$ cat config.mk
export PLATFORM = ihp-sg13g2
export DESIGN_NAME = apb_bus_master
export DESIGN_NICKNAME = d
export VERILOG_FILES = /design/src/rtl/apb_bus_master_pkg.sv /design/src/rtl/apb_bus_master_lsu_align.sv /design/src/rtl/apb_bus_master.sv
export SDC_FILE = /design/constraint.sdc
export NUM_CORES = 1
export LEC_CHECK = 0
export BUFFER_PORTS_ARGS = -buffer_cell sg13g2_buf_2
export CORE_AREA = 17 17 172 175
export DETAILED_ROUTE_END_ITERATION = 7
export DIE_AREA = 0 0 189 192
export PLACE_DENSITY = 0.86
export SYNTH_ARGS = -nofsm -noshare
export SYNTH_HDL_FRONTEND = slang
export SYNTH_SLANG_ARGS = --single-unit
$ cat constraint.sdc
create_clock -name clk -period 6.8 [get_ports clk]
set_clock_uncertainty 0.2 [all_clocks]
set_input_delay 0.68 -clock clk [delete_from_list [all_inputs] [get_ports clk]]
set_output_delay 0.68 -clock clk [all_outputs]
set_load 0.01 [all_outputs]
$ cat src/rtl/apb_bus_master_pkg.sv
// ============================================================================
// Module      : bus_pkg
// Description : Shared types and constants for the load/store APB bridge.
// Revision    : 1.0 - initial release
// ============================================================================
`default_nettype none

package bus_pkg;

  typedef enum logic [1:0] {
    IDLE   = 2'd0,
    SETUP  = 2'd1,
    ACCESS = 2'd2,
    DONE   = 2'd3
  } bus_state_t;

  // RV32I load/store funct3 encodings
  localparam logic [2:0] LS_B  = 3'b000;
  localparam logic [2:0] LS_H  = 3'b001;
  localparam logic [2:0] LS_W  = 3'b010;
  localparam logic [2:0] LS_BU = 3'b100;
  localparam logic [2:0] LS_HU = 3'b101;

  function automatic int unsigned sel_bits(input int unsigned n);
    int unsigned b;
    b = 0;
    for (int i = 0; i < 31; i++) begin
      if ((32'd1 << i) < n) b = i + 1;
    end
    return b;
  endfunction

endpackage

`default_nettype wire

$ cat src/rtl/apb_bus_master_lsu_align.sv
// ============================================================================
// Module      : lsu_align
// Description : Byte-lane steering for stores and extraction/extension for loads.
// Revision    : 1.0 - initial release
// ============================================================================
`default_nettype none

module lsu_align
  import bus_pkg::*;
(
  input  logic [2:0]  funct3_i,
  input  logic        write_i,
  input  logic [1:0]  addr_lo_i,
  input  logic [31:0] wdata_i,
  input  logic [31:0] prdata_i,
  output logic [3:0]  pstrb_o,
  output logic [31:0] pwdata_o,
  output logic [31:0] rdata_o,
  output logic        bad_o
);

  logic [7:0]  w_byte;
  logic [15:0] w_half;

  assign w_byte = prdata_i[{addr_lo_i, 3'b000} +: 8];
  assign w_half = prdata_i[{addr_lo_i[1], 4'b0000} +: 16];

  always_comb begin
    pstrb_o  = 4'b0000;
    pwdata_o = wdata_i;
    rdata_o  = 32'd0;
    bad_o    = 1'b0;
    if (write_i) begin
      case (funct3_i)
        LS_B: begin
          pstrb_o  = 4'b0001 << addr_lo_i;
          pwdata_o = {4{wdata_i[7:0]}};
        end
        LS_H: begin
          pstrb_o  = 4'b0011 << {addr_lo_i[1], 1'b0};
          pwdata_o = {2{wdata_i[15:0]}};
          bad_o    = addr_lo_i[0];
        end
        LS_W: begin
          pstrb_o = 4'b1111;
          bad_o   = |addr_lo_i;
        end
        default: bad_o = 1'b1;
      endcase
    end else begin
      case (funct3_i)
        LS_B:  rdata_o = {{24{w_byte[7]}}, w_byte};
        LS_BU: rdata_o = {24'd0, w_byte};
        LS_H: begin
          rdata_o = {{16{w_half[15]}}, w_half};
          bad_o   = addr_lo_i[0];
        end
        LS_HU: begin
          rdata_o = {16'd0, w_half};
          bad_o   = addr_lo_i[0];
        end
        LS_W: begin
          rdata_o = prdata_i;
          bad_o   = |addr_lo_i;
        end
        default: bad_o = 1'b1;
      endcase
    end
  end

endmodule

`default_nettype wire

$ cat src/rtl/apb_bus_master.sv
// ============================================================================
// Module      : apb_bus_master
// Description : Bridges RV32I load/store requests onto an APB4 bus of NUM_SLAVES slaves.
// Revision    : 1.0 - initial release
// ============================================================================
`default_nettype none

module apb_bus_master
  import bus_pkg::*;
#(
  parameter int unsigned NUM_SLAVES      = 4,
  parameter logic [31:0] BASE_ADDR       = 32'h1000_0000,
  parameter int unsigned SLAVE_SPAN_BITS = 12,
  parameter int unsigned TIMEOUT_CYCLES  = 255
) (
  input  logic                     clk,
  input  logic                     reset,
  input  logic                     req,
  input  logic                     write,
  input  logic [31:0]              addr,
  input  logic [31:0]              wdata,
  input  logic [2:0]               funct3,
  output logic [31:0]              rdata,
  output logic                     ready,
  output logic                     err,
  output logic [31:0]              paddr,
  output logic [31:0]              pwdata,
  output logic                     pwrite,
  output logic [3:0]               pstrb,
  output logic [NUM_SLAVES-1:0]    psel,
  output logic                     penable,
  input  logic [NUM_SLAVES*32-1:0] prdata,
  input  logic [NUM_SLAVES-1:0]    pready,
  input  logic [NUM_SLAVES-1:0]    pslverr
);

  localparam int unsigned SEL_LOG = sel_bits(NUM_SLAVES);
  localparam int unsigned SEL_W   = (SEL_LOG == 0) ? 1 : SEL_LOG;
  localparam int unsigned MAP_LSB = SLAVE_SPAN_BITS + SEL_LOG;
  localparam int unsigned CNT_W   = $clog2(TIMEOUT_CYCLES + 1);
  localparam logic [NUM_SLAVES-1:0] SEL_ONE = 1;
  localparam logic [CNT_W-1:0]      CNT_LAST = CNT_W'(TIMEOUT_CYCLES - 1);

  bus_state_t              state_q;
  logic [1:0]              addr_lo_q;
  logic [2:0]              funct3_q;
  logic                    write_q;
  logic [SEL_W-1:0]        sel_q;
  logic [CNT_W-1:0]        cnt_q;
  logic [31:0]             paddr_q, pwdata_q, rdata_q;
  logic [3:0]              pstrb_q;
  logic                    pwrite_q, penable_q, ready_q, err_q;
  logic [NUM_SLAVES-1:0]   psel_q;

  logic [SEL_W-1:0] w_sel;
  logic             w_mapped;
  logic [2:0]       w_f3;
  logic [1:0]       w_lo;
  logic             w_wr;
  logic [31:0]      w_prword, w_pwdata, w_rdata;
  logic [3:0]       w_pstrb;
  logic             w_bad;

  assign w_sel    = (SEL_LOG == 0) ? '0 : addr[SLAVE_SPAN_BITS +: SEL_W];
  assign w_mapped = (addr[31:MAP_LSB] == BASE_ADDR[31:MAP_LSB]) && (32'(w_sel) < NUM_SLAVES);

  // Alignment unit sees the live request while idle and the latched one afterwards
  assign w_f3     = (state_q == IDLE) ? funct3   : funct3_q;
  assign w_lo     = (state_q == IDLE) ? addr[1:0] : addr_lo_q;
  assign w_wr     = (state_q == IDLE) ? write    : write_q;
  assign w_prword = prdata[32*sel_q +: 32];

  lsu_align u_lsu_align (
    .funct3_i  (w_f3),
    .write_i   (w_wr),
    .addr_lo_i (w_lo),
    .wdata_i   (wdata),
    .prdata_i  (w_prword),
    .pstrb_o   (w_pstrb),
    .pwdata_o  (w_pwdata),
    .rdata_o   (w_rdata),
    .bad_o     (w_bad)
  );

  always_ff @(posedge clk or posedge reset) begin
    if (reset) begin
      state_q   <= IDLE;
      addr_lo_q <= 2'd0;
      funct3_q  <= 3'd0;
      write_q   <= 1'b0;
      sel_q     <= '0;
      cnt_q     <= '0;
      paddr_q   <= 32'd0;
      pwdata_q  <= 32'd0;
      rdata_q   <= 32'd0;
      pstrb_q   <= 4'd0;
      pwrite_q  <= 1'b0;
      penable_q <= 1'b0;
      ready_q   <= 1'b0;
      err_q     <= 1'b0;
      psel_q    <= '0;
    end else begin
      case (state_q)
        IDLE: begin
          if (req) begin
            addr_lo_q <= addr[1:0];
            funct3_q  <= funct3;
            write_q   <= write;
            sel_q     <= w_sel;
            cnt_q     <= '0;
            if (w_mapped && !w_bad) begin
              state_q  <= SETUP;
              psel_q   <= SEL_ONE << w_sel;
              paddr_q  <= {addr[31:2], 2'b00};
              pwdata_q <= w_pwdata;
              pwrite_q <= write;
              pstrb_q  <= w_pstrb;
            end else begin
              state_q <= DONE;
              ready_q <= 1'b1;
              err_q   <= 1'b1;
              rdata_q <= 32'd0;
            end
          end
        end
        SETUP: begin
          penable_q <= 1'b1;
          state_q   <= ACCESS;
        end
        ACCESS: begin
          if (pready[sel_q]) begin
            rdata_q   <= w_rdata;
            err_q     <= pslverr[sel_q];
            ready_q   <= 1'b1;
            psel_q    <= '0;
            penable_q <= 1'b0;
            state_q   <= DONE;
          end else if (cnt_q == CNT_LAST) begin
            rdata_q   <= 32'd0;
            err_q     <= 1'b1;
            ready_q   <= 1'b1;
            psel_q    <= '0;
            penable_q <= 1'b0;
            state_q   <= DONE;
          end else begin
            cnt_q <= cnt_q + 1'b1;
          end
        end
        DONE: begin
          ready_q <= 1'b0;
          state_q <= IDLE;
        end
        default: state_q <= IDLE;
      endcase
    end
  end

  assign rdata   = rdata_q;
  assign ready   = ready_q;
  assign err     = err_q;
  assign paddr   = paddr_q;
  assign pwdata  = pwdata_q;
  assign pwrite  = pwrite_q;
  assign pstrb   = pstrb_q;
  assign psel    = psel_q;
  assign penable = penable_q;

endmodule

`default_nettype wire

==> results_tabular.tex, run 1 <==
\begin{tabular}{lr}
\hline
Metric & Value \\
\hline
\multicolumn{2}{l}{\textbf{Floorplan}} \\
Placement Rows & 41 \\
Die footprint & 36,290 µm² \\
Starting density of the core & 52.92\% \\
Tapcells & 0 \\
Total I/O pin count & 315 \\
Vertical die dimension & 192 µm \\
Die boundary width & 189 µm \\
Standard cell core area & 23,950 µm² \\
\multicolumn{2}{l}{\textbf{STA}} \\
Number of slew-limit violations in the final report & 0 \\
Max-fanout violation count & 1 \\
Final setup fails & 0 \\
RSZ-0062 raised after global routing & false \\
Final-layout setup total negative slack & 0 ns \\
Final hold violation count & 0 \\
Final worst path period need & 2.831 ns \\
Final period util & 41.64\% \\
Worst slew margin relative to its limit & 81.61\% \\
Highest Clock Rate & 0.3532 GHz \\
Actual transition at the worst max-transition pin & 0.4612 ns \\
\multicolumn{2}{l}{\textbf{Yosys}} \\
Post-Syn Instances & 665 \\
Top-area cell type share of the netlist area & 47.92\% \\
Post-synthesis cell area & 12,680 µm² \\
Cell taking the most area after synthesis & dfrbpq\_1 \\
Synth top area cells & dfrbpq\_1 48\%, mux4\_1 11\%, mux2\_1 10\% \\
Yosys synthesis warning count & 1 \\
Sequential cell area fraction in the yosys report & 47.92\% \\
Post-synthesis area per instance & 19.06 µm² \\
Flops \& latches, synth & 124 \\
Post-synthesis cell type count & 33 \\
\multicolumn{2}{l}{\textbf{Final layout}} \\
Design area & 16,970 µm² \\
Ratio of cells with drive above 1 in the final layout & 35.03\% \\
Most frequent cells in the layout & 312 x buf\_2, 124 x dfrbpq\_1, 74 x buf\_1 \\
Commonest non-fill, non-tap cell in the layout & buf\_2 \\
Number of inserted filler cells in the final layout & 1,053 \\
Final net count & 1,247 \\
Antenna cells & 0 \\
Area Growth Syn to Fin & 33.88\% \\
\multicolumn{2}{l}{\textbf{Global routing}} \\
Remaining global-route overflow & 0 \\
Antenna violations before repair & 0 \\
Global-route usage over all layers & 12.28\% \\
Wire length of the first global-routing pass & 50,390 µm \\
Vias in the first global route & 6,663 \\
Maximum number of pins on one net before global-route repair & 17 \\
\multicolumn{2}{l}{\textbf{Critical path}} \\
Crit Path Max Fanout & 8 \\
Data arrival time at the worst-slack endpoint & 2.87 ns \\
Element type at the critical path end & flop \\
Req. time, crit path & 6.84 ns \\
Start-to-end type of the worst setup path & reg -> reg \\
Worst setup SP type & flop \\
\multicolumn{2}{l}{\textbf{Clocking}} \\
Root Buffer Master & buf\_8 \\
Postcts setup bufs & 0 \\
H-Tree Depth & 5 \\
Number of CTS-inserted buffers & 49 \\
Worst-case clock buffer depth & 3 \\
Quantity of hold-fixing buffers added after cts & 0 \\
Register clock-pin slew on the reported worst setup and hold paths & 0.02 ns \\
Post-cts resize count & 0 \\
Sink Count & 124 \\
Source-to-sink clock delay at the later pin of the worst-skew pair & 0.36 ns \\
CTS tree & built \\
\multicolumn{2}{l}{\textbf{Power and ir drop}} \\
Pwr per Cell Area & 177.6 nW/µm² \\
Worst-case vdd ir drop & 3266 µV \\
Leakage component of the power & 582.7 nW \\
\multicolumn{2}{l}{\textbf{Status}} \\
Violations in the final reports & max-fanout violations \\
Outcome & finished, violations left \\
\multicolumn{2}{l}{\textbf{Detailed routing}} \\
Final ANT Viol Nets & 0 \\
Wirelength per Cell & 32.34 µm \\
Total wire length after detailed routing & 33,700 µm \\
Total via count in the routed design & 6,377 \\
DR DRC count & 0 \\
Number of optimization iterations in the first detailed-route pass & 5 \\
Number of design-rule violations left by the first detailed-router iteration & 450 \\
Routed via count divided by cell count & 6.120 \\
\multicolumn{2}{l}{\textbf{Flow run}} \\
Max-cap violation count & 0 \\
\multicolumn{2}{l}{\textbf{Place}} \\
Sum of net half-perimeters after detailed placement & 27,140 µm \\
Routability congestion estimate & 0.6237 \\
Number of buffers inserted by port buffering & 312 \\
Cell area after placement & 15,450 µm² \\
\multicolumn{2}{l}{\textbf{Hold path}} \\
Min-delay worst type & reg -> reg \\
\hline
\end{tabular}
critical path: stages, from the launching register on:
cell	delay [ns]
dfrbpq_1	0.23
or2_1	0.20
buf_1	0.21
mux2_1	0.25
a21o_1	0.13
a221oi_1	0.39
nand2_2	0.12
buf_1	0.19
buf_1	0.22
buf_1	0.18
buf_1	0.21
mux2_1	0.18
report_power, final:
part           total [mW]  internal [mW]  switching, mW
Clock               0.973          0.697          0.276
Combinational       0.884          0.427          0.457
Sequential           1.16           1.11         0.0481
Total                3.01           2.23          0.780
cell type report:
type                    instances  area (µm²)  area share [%]
clock buffers                  49        1504           8.863
clock inverters                 4       21.77          0.1283
inverters                      18       97.98          0.5773
multi-input cells             459        5891           34.71
flip-flops and latches        124        6075           35.79
tie cells                       2       14.52         0.08552
repair buffers                386        3368           19.84
flip-flops by register name, indices dropped and copies added, names as in the netlist:
register	flops
pwdata	32
rdata	32
paddr	30
cnt_q	8
psel	4
pstrb	4
funct3_q	3
addr_lo_q	2
sel_q	2
state_q	2
err	1
penable	1
pwrite	1
ready	1
write_q	1
metrics by stage:
stage | std cells | util (%) | hold WS [ns] | worst slack [ns] | total power, mW
after floorplan | 666 | - | 0.07002 | 3.590 | 1.828
after global placement | 989 | 64.48 | 0.06223 | 3.958 | 2.015
after detailed placement | 989 | 64.48 | 0.06439 | 3.843 | 2.034
after CTS | 1042 | 70.85 | 0.07223 | 4.004 | 3.008
after global routing | 1042 | 70.85 | 0.07663 | 3.753 | 3.136
final | 1042 | 70.85 | 0.06753 | 3.969 | 3.014
worst paths after layout:
path	cells past startpoint	slack (ns)	from	endpoint
setup / recovery	11	3.97	state_q[1]	paddr[5]
setup reg to reg	11	3.97	state_q[1]	paddr[5]
min in group asynchronous	2	0.43	reset	pwdata[3]
hold / removal	1	0.07	paddr[14]	paddr[14]
hold reg to reg	1	0.07	paddr[14]	paddr[14]
max in group asynchronous	6	5.03	reset	rdata[16]
synthesized netlist by cell type:
master	number
nor3_1	6
and4_1	4
buf_8	4
or4_1	1
a221oi_1	7
or3_1	2
nand3_1	34
nor4_1	9
nand2_1	59
a22oi_1	17
a21o_1	9
buf_2	18
nand4_1	3
buf_1	34
buf_4	7
xnor2_1	2
mux4_1	35
tielo	1
and2_1	53
a21oi_1	15
o21ai_1	73
mux2_1	71
nand2_2	1
nor2_2	2
inv_1	18
xor2_1	3
nor3_2	1
dfrbpq_1	124
or2_1	3
nand2b_1	7
nor2b_1	20
nand3b_1	3
nor2_1	19
logic make-up (layout without fill, tap and decap cells):
group	after synthesis	after routing	synth area share [%]
simple gates	227	227	15.76
flops	124	124	47.92
compound gates	121	121	9.456
mux	106	106	20.68
buf+inv	81	457	5.553
xor+xnor	5	5	0.5725
other cells	1	2	0.05725
routing by layer:
metal	global-route usage (%)	wire, µm	vias up
Metal5	0	7	-
Metal4	0.1125	753	2
Metal3	19.89	15450	140
Metal2	30.38	17490	2976
Metal1	-	-	3259
Power figures use the tool's default switching activity.
==> inputs of run 2 (changes only) <==
Settings changed: CORE_AREA 17 17 172 175 to 17 17 185 188, DIE_AREA 0 0 189 192 to 0 0 202 205, PLACE_DENSITY 0.86 to 0.78.
Clock period 6.8 ns to 2.4 ns, I/O delays scaled along.
==> results_tabular.tex, run 2 (synthesis results as in run 1) <==
\begin{tabular}{lr}
\hline
Metric & Value \\
\hline
\multicolumn{2}{l}{\textbf{Final layout}} \\
Most frequent cells in the layout & 319 x buf\_2, 124 x dfrbpq\_1, 79 x buf\_1 (was 312 x buf\_2, 124 x dfrbpq\_1, 74 x buf\_1) \\
Number of inserted filler cells in the final layout & 1,314 (was 1,053) \\
Area Growth Syn to Fin & 41.65\% (was 33.88\%) \\
Antenna cells & 0 (unchanged) \\
Area used by multi-input combinational logic & 5895 µm² (was 5891 µm²) \\
Design area & 17,960 µm² (was 16,970 µm²) \\
Non-Filler Instances & 1,108 (was 1,042) \\
Final net count & 1,313 (was 1,247) \\
Sequential cell area in the final layout & 6075 µm² (unchanged) \\
Ratio of cells with drive above 1 in the final layout & 33.84\% (was 35.03\%) \\
Commonest non-fill, non-tap cell in the layout & buf\_2 (unchanged) \\
\multicolumn{2}{l}{\textbf{Clocking}} \\
Source-to-sink clock delay at the later pin of the worst-skew pair & 0.36 ns (about the same) \\
Register clock-pin slew on the reported worst setup and hold paths & 0.03 ns (was 0.02 ns) \\
H-Tree Depth & 5 (unchanged) \\
CTS tree & built (unchanged) \\
Number of CTS-inserted buffers & 49 (unchanged) \\
Root Buffer Master & buf\_8 (unchanged) \\
Worst-case clock buffer depth & 3 (unchanged) \\
Sink Count & 124 (unchanged) \\
\multicolumn{2}{l}{\textbf{Place}} \\
Routability congestion estimate & 0.5977 (was 0.6237) \\
Sum of net half-perimeters after detailed placement & 28,310 µm (was 27,140 µm) \\
Cell area after placement & 15,560 µm² (was 15,450 µm²) \\
Cell count after placement & 1,002 (was 989) \\
Number of buffers inserted by port buffering & 312 (unchanged) \\
\multicolumn{2}{l}{\textbf{STA}} \\
Final-layout setup total negative slack & 0 ns (unchanged) \\
Final worst path period need & 2.262 ns (was 2.831 ns) \\
Number of slew-limit violations in the final report & 0 (unchanged) \\
Max-fanout violation count & 1 (unchanged) \\
RSZ-0062 raised after global routing & false (unchanged) \\
Actual transition at the worst max-transition pin & 0.4839 ns (was 0.4612 ns) \\
Worst slew margin relative to its limit & 80.70\% (was 81.61\%) \\
Final setup fails & 0 (unchanged) \\
Final period util & 94.26\% (was 41.64\%) \\
Final hold violation count & 0 (unchanged) \\
Highest Clock Rate & 0.4420 GHz (was 0.3532 GHz) \\
\multicolumn{2}{l}{\textbf{Detailed routing}} \\
Total wire length after detailed routing & 37,840 µm (was 33,700 µm) \\
Routed via count divided by cell count & 6.204 (was 6.120) \\
Number of design-rule violations left by the first detailed-router iteration & 382 (was 450) \\
Wirelength per Cell & 34.15 µm (was 32.34 µm) \\
DR DRC count & 0 (unchanged) \\
Wire length on Metal2 & 20,470 µm (was 17,490 µm) \\
Metal4 wire length & 1033 µm (was 753 µm) \\
Length of routed Metal3 wiring & 16,310 µm (was 15,450 µm) \\
Final ANT Viol Nets & 0 (unchanged) \\
Number of optimization iterations in the first detailed-route pass & 4 (was 5) \\
Total via count in the routed design & 6,874 (was 6,377) \\
\multicolumn{2}{l}{\textbf{Floorplan}} \\
Die footprint & 41,410 µm² (was 36,290 µm²) \\
Vertical die dimension & 205 µm (was 192 µm) \\
Tapcells & 0 (unchanged) \\
Starting density of the core & 45.50\% (was 52.92\%) \\
Total I/O pin count & 315 (unchanged) \\
Standard cell core area & 27,860 µm² (was 23,950 µm²) \\
Placement Rows & 44 (was 41) \\
Die boundary width & 202 µm (was 189 µm) \\
\multicolumn{2}{l}{\textbf{Critical path}} \\
Critical Path Start & state\_q[1] (unchanged) \\
Req. time, crit path & 2.45 ns (was 6.84 ns) \\
Data arrival time at the worst-slack endpoint & 2.31 ns (was 2.87 ns) \\
Source of the worst register-to-register timing path & state\_q[1] (unchanged) \\
Element type at the critical path end & flop (unchanged) \\
Reg2Reg Depth & 9 (was 11) \\
R2r endpoint & pwdata[24] (was paddr[5]) \\
Crit Path Max Fanout & 8 (unchanged) \\
Internal reg-to-reg setup slack & 0.14 ns (was 3.97 ns) \\
Worst setup SP type & flop (unchanged) \\
Start-to-end type of the worst setup path & reg -> reg (unchanged) \\
CP endpoint & pwdata[24] (was paddr[5]) \\
\multicolumn{2}{l}{\textbf{Power and ir drop}} \\
Leakage component of the power & 783.8 nW (was 582.7 nW) \\
Pwr per Cell Area & 485.0 nW/µm² (was 177.6 nW/µm²) \\
Post-layout total power & 8.710 mW (was 3.014 mW) \\
Worst-case vdd ir drop & 10,240 µV (was 3266 µV) \\
\multicolumn{2}{l}{\textbf{Global routing}} \\
Vias in the first global route & 7,121 (was 6,663) \\
Wire length of the first global-routing pass & 55,820 µm (was 50,390 µm) \\
Remaining global-route overflow & 0 (unchanged) \\
Global-route usage over all layers & 12.05\% (was 12.28\%) \\
Maximum number of pins on one net before global-route repair & 17 (unchanged) \\
Antenna violations before repair & 0 (unchanged) \\
\multicolumn{2}{l}{\textbf{Hold path}} \\
Min-delay worst type & in -> reg (was reg -> reg) \\
\multicolumn{2}{l}{\textbf{Status}} \\
Outcome & finished, violations left (unchanged) \\
Violations in the final reports & max-fanout violations (unchanged) \\
\multicolumn{2}{l}{\textbf{Flow run}} \\
Max-cap violation count & 0 (unchanged) \\
\hline
\end{tabular}
## run 2: cell count changes in the layout (fill, tap and decap cells not counted), sizes merged
cell | previous run | this run
buf | 435 | 448
dlygate4sd3 | 0 | 53
## run 2: routing by layer
metal | share of wire (%) | track usage [%] | vias to the layer above
Metal1 | - | - | 3398
Metal2 | 54 | 31.28 | 3297
Metal3 | 43 | 18.40 | 177
Metal4 | 2.7 | 0.1194 | 2
Metal5 | 0.058 | 0 | -
## run 2: area by class of cell
type	instances	share of cell area (%)
timing repair buffer	452	24.21
clock inverter	4	0.1212
inverter	18	0.5557
sequential	124	33.83
multi-input combinational	459	32.83
clock buffer	49	8.376
tie	2	0.08083
## run 2: worst max-delay path, stage by stage (launching register included)
cell and delay, ns:
dfrbpq_1 0.21, or2_1 0.18, buf_1 0.21, mux2_1 0.18
nor2b_1 0.21, buf_1 0.24, a22oi_1 0.12, o21ai_1 0.10
dlygate4sd3_1 0.39, mux2_1 0.10
## run 2: what timing repair did
action / CTS / global route
setup buffers: 0 / 0
hold buffers: 53 / 0
resized for setup: 0 / 3
endpoints found under the hold margin: 62 / 0
endpoints found under the setup margin: 0 / 4
## run 2: worst min-delay path by stage
stage / endpoint / cells after the start / start / slack, ns
2_1_floorplan: cnt_q[3] / 1 / cnt_q[3] / 0.07
3_3_place_gp: paddr[18] / 1 / paddr[18] / 0.06
3_5_place_dp: paddr[31] / 1 / paddr[31] / 0.07
4_1_cts: err / 4 / pslverr[1] / 0.009
5_1_grt: err / 4 / pslverr[0] / 0.04
6_report: err / 4 / pslverr[1] / 0.04
## run 2: metrics by stage
step	setup WS [ns]	hold WS, ns	utilization [%]
6_report	0.1377	0.03975	64.45
3_3_place_gp	0.2643	0.06358	55.84
4_1_cts	0.07232	0.008837	64.42
2_1_floorplan	0.6583	0.07002	-
3_5_place_dp	0.1990	0.06534	55.84
5_1_grt	0.03343	0.03887	64.45
## run 2: report_power, final
group / internal (mW) / total (mW) / switching (mW)
Sequential: 3.14 / 3.28 / 0.134
Combinational: 1.28 / 2.65 / 1.37
Clock: 1.98 / 2.78 / 0.807
==> inputs of run 3 (changes only) <==
Settings changed: CORE_AREA 17 17 185 188 to 17 17 178 181, DIE_AREA 0 0 202 205 to 0 0 195 198, PLACE_DENSITY 0.78 to 0.81.
Clock period 2.4 ns to 2.25 ns, I/O delays scaled along.
==> results_tabular.tex, run 3 (synthesis results as in run 1) <==
\begin{tabular}{lr}
\hline
Metric & Value \\
\hline
\multicolumn{2}{l}{\textbf{Clocking}} \\
Register clock-pin slew on the reported worst setup and hold paths & 0.02 ns (was 0.03 ns) \\
CTS tree & built (unchanged) \\
H-Tree Depth & 5 (unchanged) \\
Root Buffer Master & buf\_8 (unchanged) \\
Sink Count & 124 (unchanged) \\
Worst-case clock buffer depth & 3 (unchanged) \\
Number of CTS-inserted buffers & 49 (unchanged) \\
Source-to-sink clock delay at the later pin of the worst-skew pair & 0.37 ns (was 0.36 ns) \\
Postcts setup bufs & 0 (unchanged) \\
\multicolumn{2}{l}{\textbf{Detailed routing}} \\
Number of design-rule violations left by the first detailed-router iteration & 633 (was 382) \\
Routed via count divided by cell count & 6.411 (was 6.204) \\
Final ANT Viol Nets & 0 (unchanged) \\
DR DRC count & 0 (unchanged) \\
Wirelength per Cell & 35.25 µm (was 34.15 µm) \\
Number of optimization iterations in the first detailed-route pass & 5 (was 4) \\
Total wire length after detailed routing & 39,090 µm (was 37,840 µm) \\
Total via count in the routed design & 7,110 (was 6,874) \\
\multicolumn{2}{l}{\textbf{STA}} \\
Highest Clock Rate & 0.4722 GHz (was 0.4420 GHz) \\
RSZ-0062 raised after global routing & false (unchanged) \\
Final setup fails & 0 (unchanged) \\
Final worst path period need & 2.118 ns (was 2.262 ns) \\
Max-fanout violation count & 1 (unchanged) \\
Worst slew margin relative to its limit & 83.87\% (was 80.70\%) \\
Final period util & 94.13\% (was 94.26\%) \\
Final hold violation count & 0 (unchanged) \\
Final-layout setup total negative slack & 0 ns (unchanged) \\
Number of slew-limit violations in the final report & 0 (unchanged) \\
Actual transition at the worst max-transition pin & 0.4045 ns (was 0.4839 ns) \\
\multicolumn{2}{l}{\textbf{Final layout}} \\
Most frequent cells in the layout & 321 x buf\_2, 124 x dfrbpq\_1, 76 x buf\_1 (was 319 x buf\_2, 124 x dfrbpq\_1, 79 x buf\_1) \\
Ratio of cells with drive above 1 in the final layout & 34.08\% (was 33.84\%) \\
Commonest non-fill, non-tap cell in the layout & buf\_2 (unchanged) \\
Final net count & 1,314 (was 1,313) \\
Number of inserted filler cells in the final layout & 1,073 (was 1,314) \\
Antenna cells & 0 (unchanged) \\
Area Growth Syn to Fin & 41.82\% (was 41.65\%) \\
Final core utilization & 70.64\% (was 64.45\%) \\
\multicolumn{2}{l}{\textbf{Flow run}} \\
Max-cap violation count & 0 (unchanged) \\
\multicolumn{2}{l}{\textbf{Hold path}} \\
Min-delay worst type & in -> reg (unchanged) \\
\multicolumn{2}{l}{\textbf{Global routing}} \\
Remaining global-route overflow & 0 (unchanged) \\
Vias in the first global route & 7,272 (was 7,121) \\
Wire length of the first global-routing pass & 57,410 µm (was 55,820 µm) \\
Global-route usage over all layers & 13.23\% (was 12.05\%) \\
Antenna violations before repair & 0 (unchanged) \\
Maximum number of pins on one net before global-route repair & 17 (unchanged) \\
\multicolumn{2}{l}{\textbf{Floorplan}} \\
Die footprint & 38,610 µm² (was 41,410 µm²) \\
Placement Rows & 42 (was 44) \\
Tapcells & 0 (unchanged) \\
Die boundary width & 195 µm (was 202 µm) \\
Starting density of the core & 49.81\% (was 45.50\%) \\
Total I/O pin count & 315 (unchanged) \\
Standard cell core area & 25,450 µm² (was 27,860 µm²) \\
Vertical die dimension & 198 µm (was 205 µm) \\
\multicolumn{2}{l}{\textbf{Critical path}} \\
Start-to-end type of the worst setup path & reg -> reg (unchanged) \\
Crit Path Max Fanout & 8 (unchanged) \\
Data arrival time at the worst-slack endpoint & 2.15 ns (was 2.31 ns) \\
Worst setup SP type & flop (unchanged) \\
Req. time, crit path & 2.29 ns (was 2.45 ns) \\
Element type at the critical path end & flop (unchanged) \\
\multicolumn{2}{l}{\textbf{Place}} \\
Routability congestion estimate & 0.6239 (was 0.5977) \\
Sum of net half-perimeters after detailed placement & 28,230 µm (was 28,310 µm) \\
Number of buffers inserted by port buffering & 312 (unchanged) \\
\multicolumn{2}{l}{\textbf{Power and ir drop}} \\
Pwr per Cell Area & 518.2 nW/µm² (was 485.0 nW/µm²) \\
Leakage component of the power & 640.3 nW (was 783.8 nW) \\
Post-layout total power & 9.317 mW (was 8.710 mW) \\
Worst-case vdd ir drop & 6956 µV (was 10,240 µV) \\
\multicolumn{2}{l}{\textbf{Status}} \\
Outcome & finished, violations left (unchanged) \\
Violations in the final reports & max-fanout violations (unchanged) \\
\hline
\end{tabular}
-- run 3: per-layer routing --
| layer | up-vias | track usage, % | wire length [µm] |
|---|---|---|---|
| Metal1 | 3406 | - | - |
| Metal2 | 3416 | 34.09 | 20250 |
| Metal3 | 286 | 20.10 | 16940 |
| Metal4 | 2 | 0.5215 | 1870 |
| Metal5 | - | 0 | 23 |
-- run 3: cell type report --
cell class	count	area [µm²]	area share, %
clock inverter	4	21.77	0.1211
sequential	124	6075	33.79
clock buffer	49	1504	8.366
inverter	18	99.79	0.5551
tie	2	14.52	0.08073
timing repair buffer	453	4373	24.32
multi-input combinational	459	5891	32.77
-- run 3: path summary, 6_finish.rpt --
path | startpoint | to | slack [ns] | cells after the start
setup / recovery | state_q[1] | rdata[9] | 0.13 | 9
max in group asynchronous | reset | paddr[2] | 0.95 | 6
min in group asynchronous | reset | paddr[7] | 0.29 | 3
setup reg to reg | state_q[1] | rdata[9] | 0.13 | 9
hold reg to reg | paddr[26] | paddr[26] | 0.07 | 1
hold / removal | prdata[33] | rdata[1] | 0.03 | 4
-- run 3: through the flow --
stage          cells  cell area (µm²)  hold WS (ns)  setup slack, ns
3_3_place_gp    1003            15590       0.06304           0.2630
3_5_place_dp    1003            15590       0.06398           0.1807
2_1_floorplan    666            12690       0.07002           0.5083
5_1_grt         1109            17980       0.01091          0.02183
4_1_cts         1108            17960      0.005122           0.1314
6_report        1109            17980       0.02877           0.1321
-- run 3: report_power, final --
part	switching, mW	internal [mW]	total (mW)
combinational	1.48	1.37	2.85
clock	0.864	2.11	2.97
sequential	0.141	3.35	3.49
-- run 3: repair_timing --
item | 4_1_cts | 5_1_grt
setup endpoints to repair | 0 | 2
gates resized for setup | 0 | 1
endpoints found under the hold margin | 60 | 1
hold buffers | 52 | 1
-- run 3: critical path, cell delays in order, from the launching register on --
cell and delay, ns:
dfrbpq_1 0.21, or2_1 0.13, buf_1 0.19, mux2_1 0.26, a221oi_1 0.23, buf_1 0.22, buf_1 0.18, buf_1 0.20
o21ai_1 0.11, nand3_1 0.05
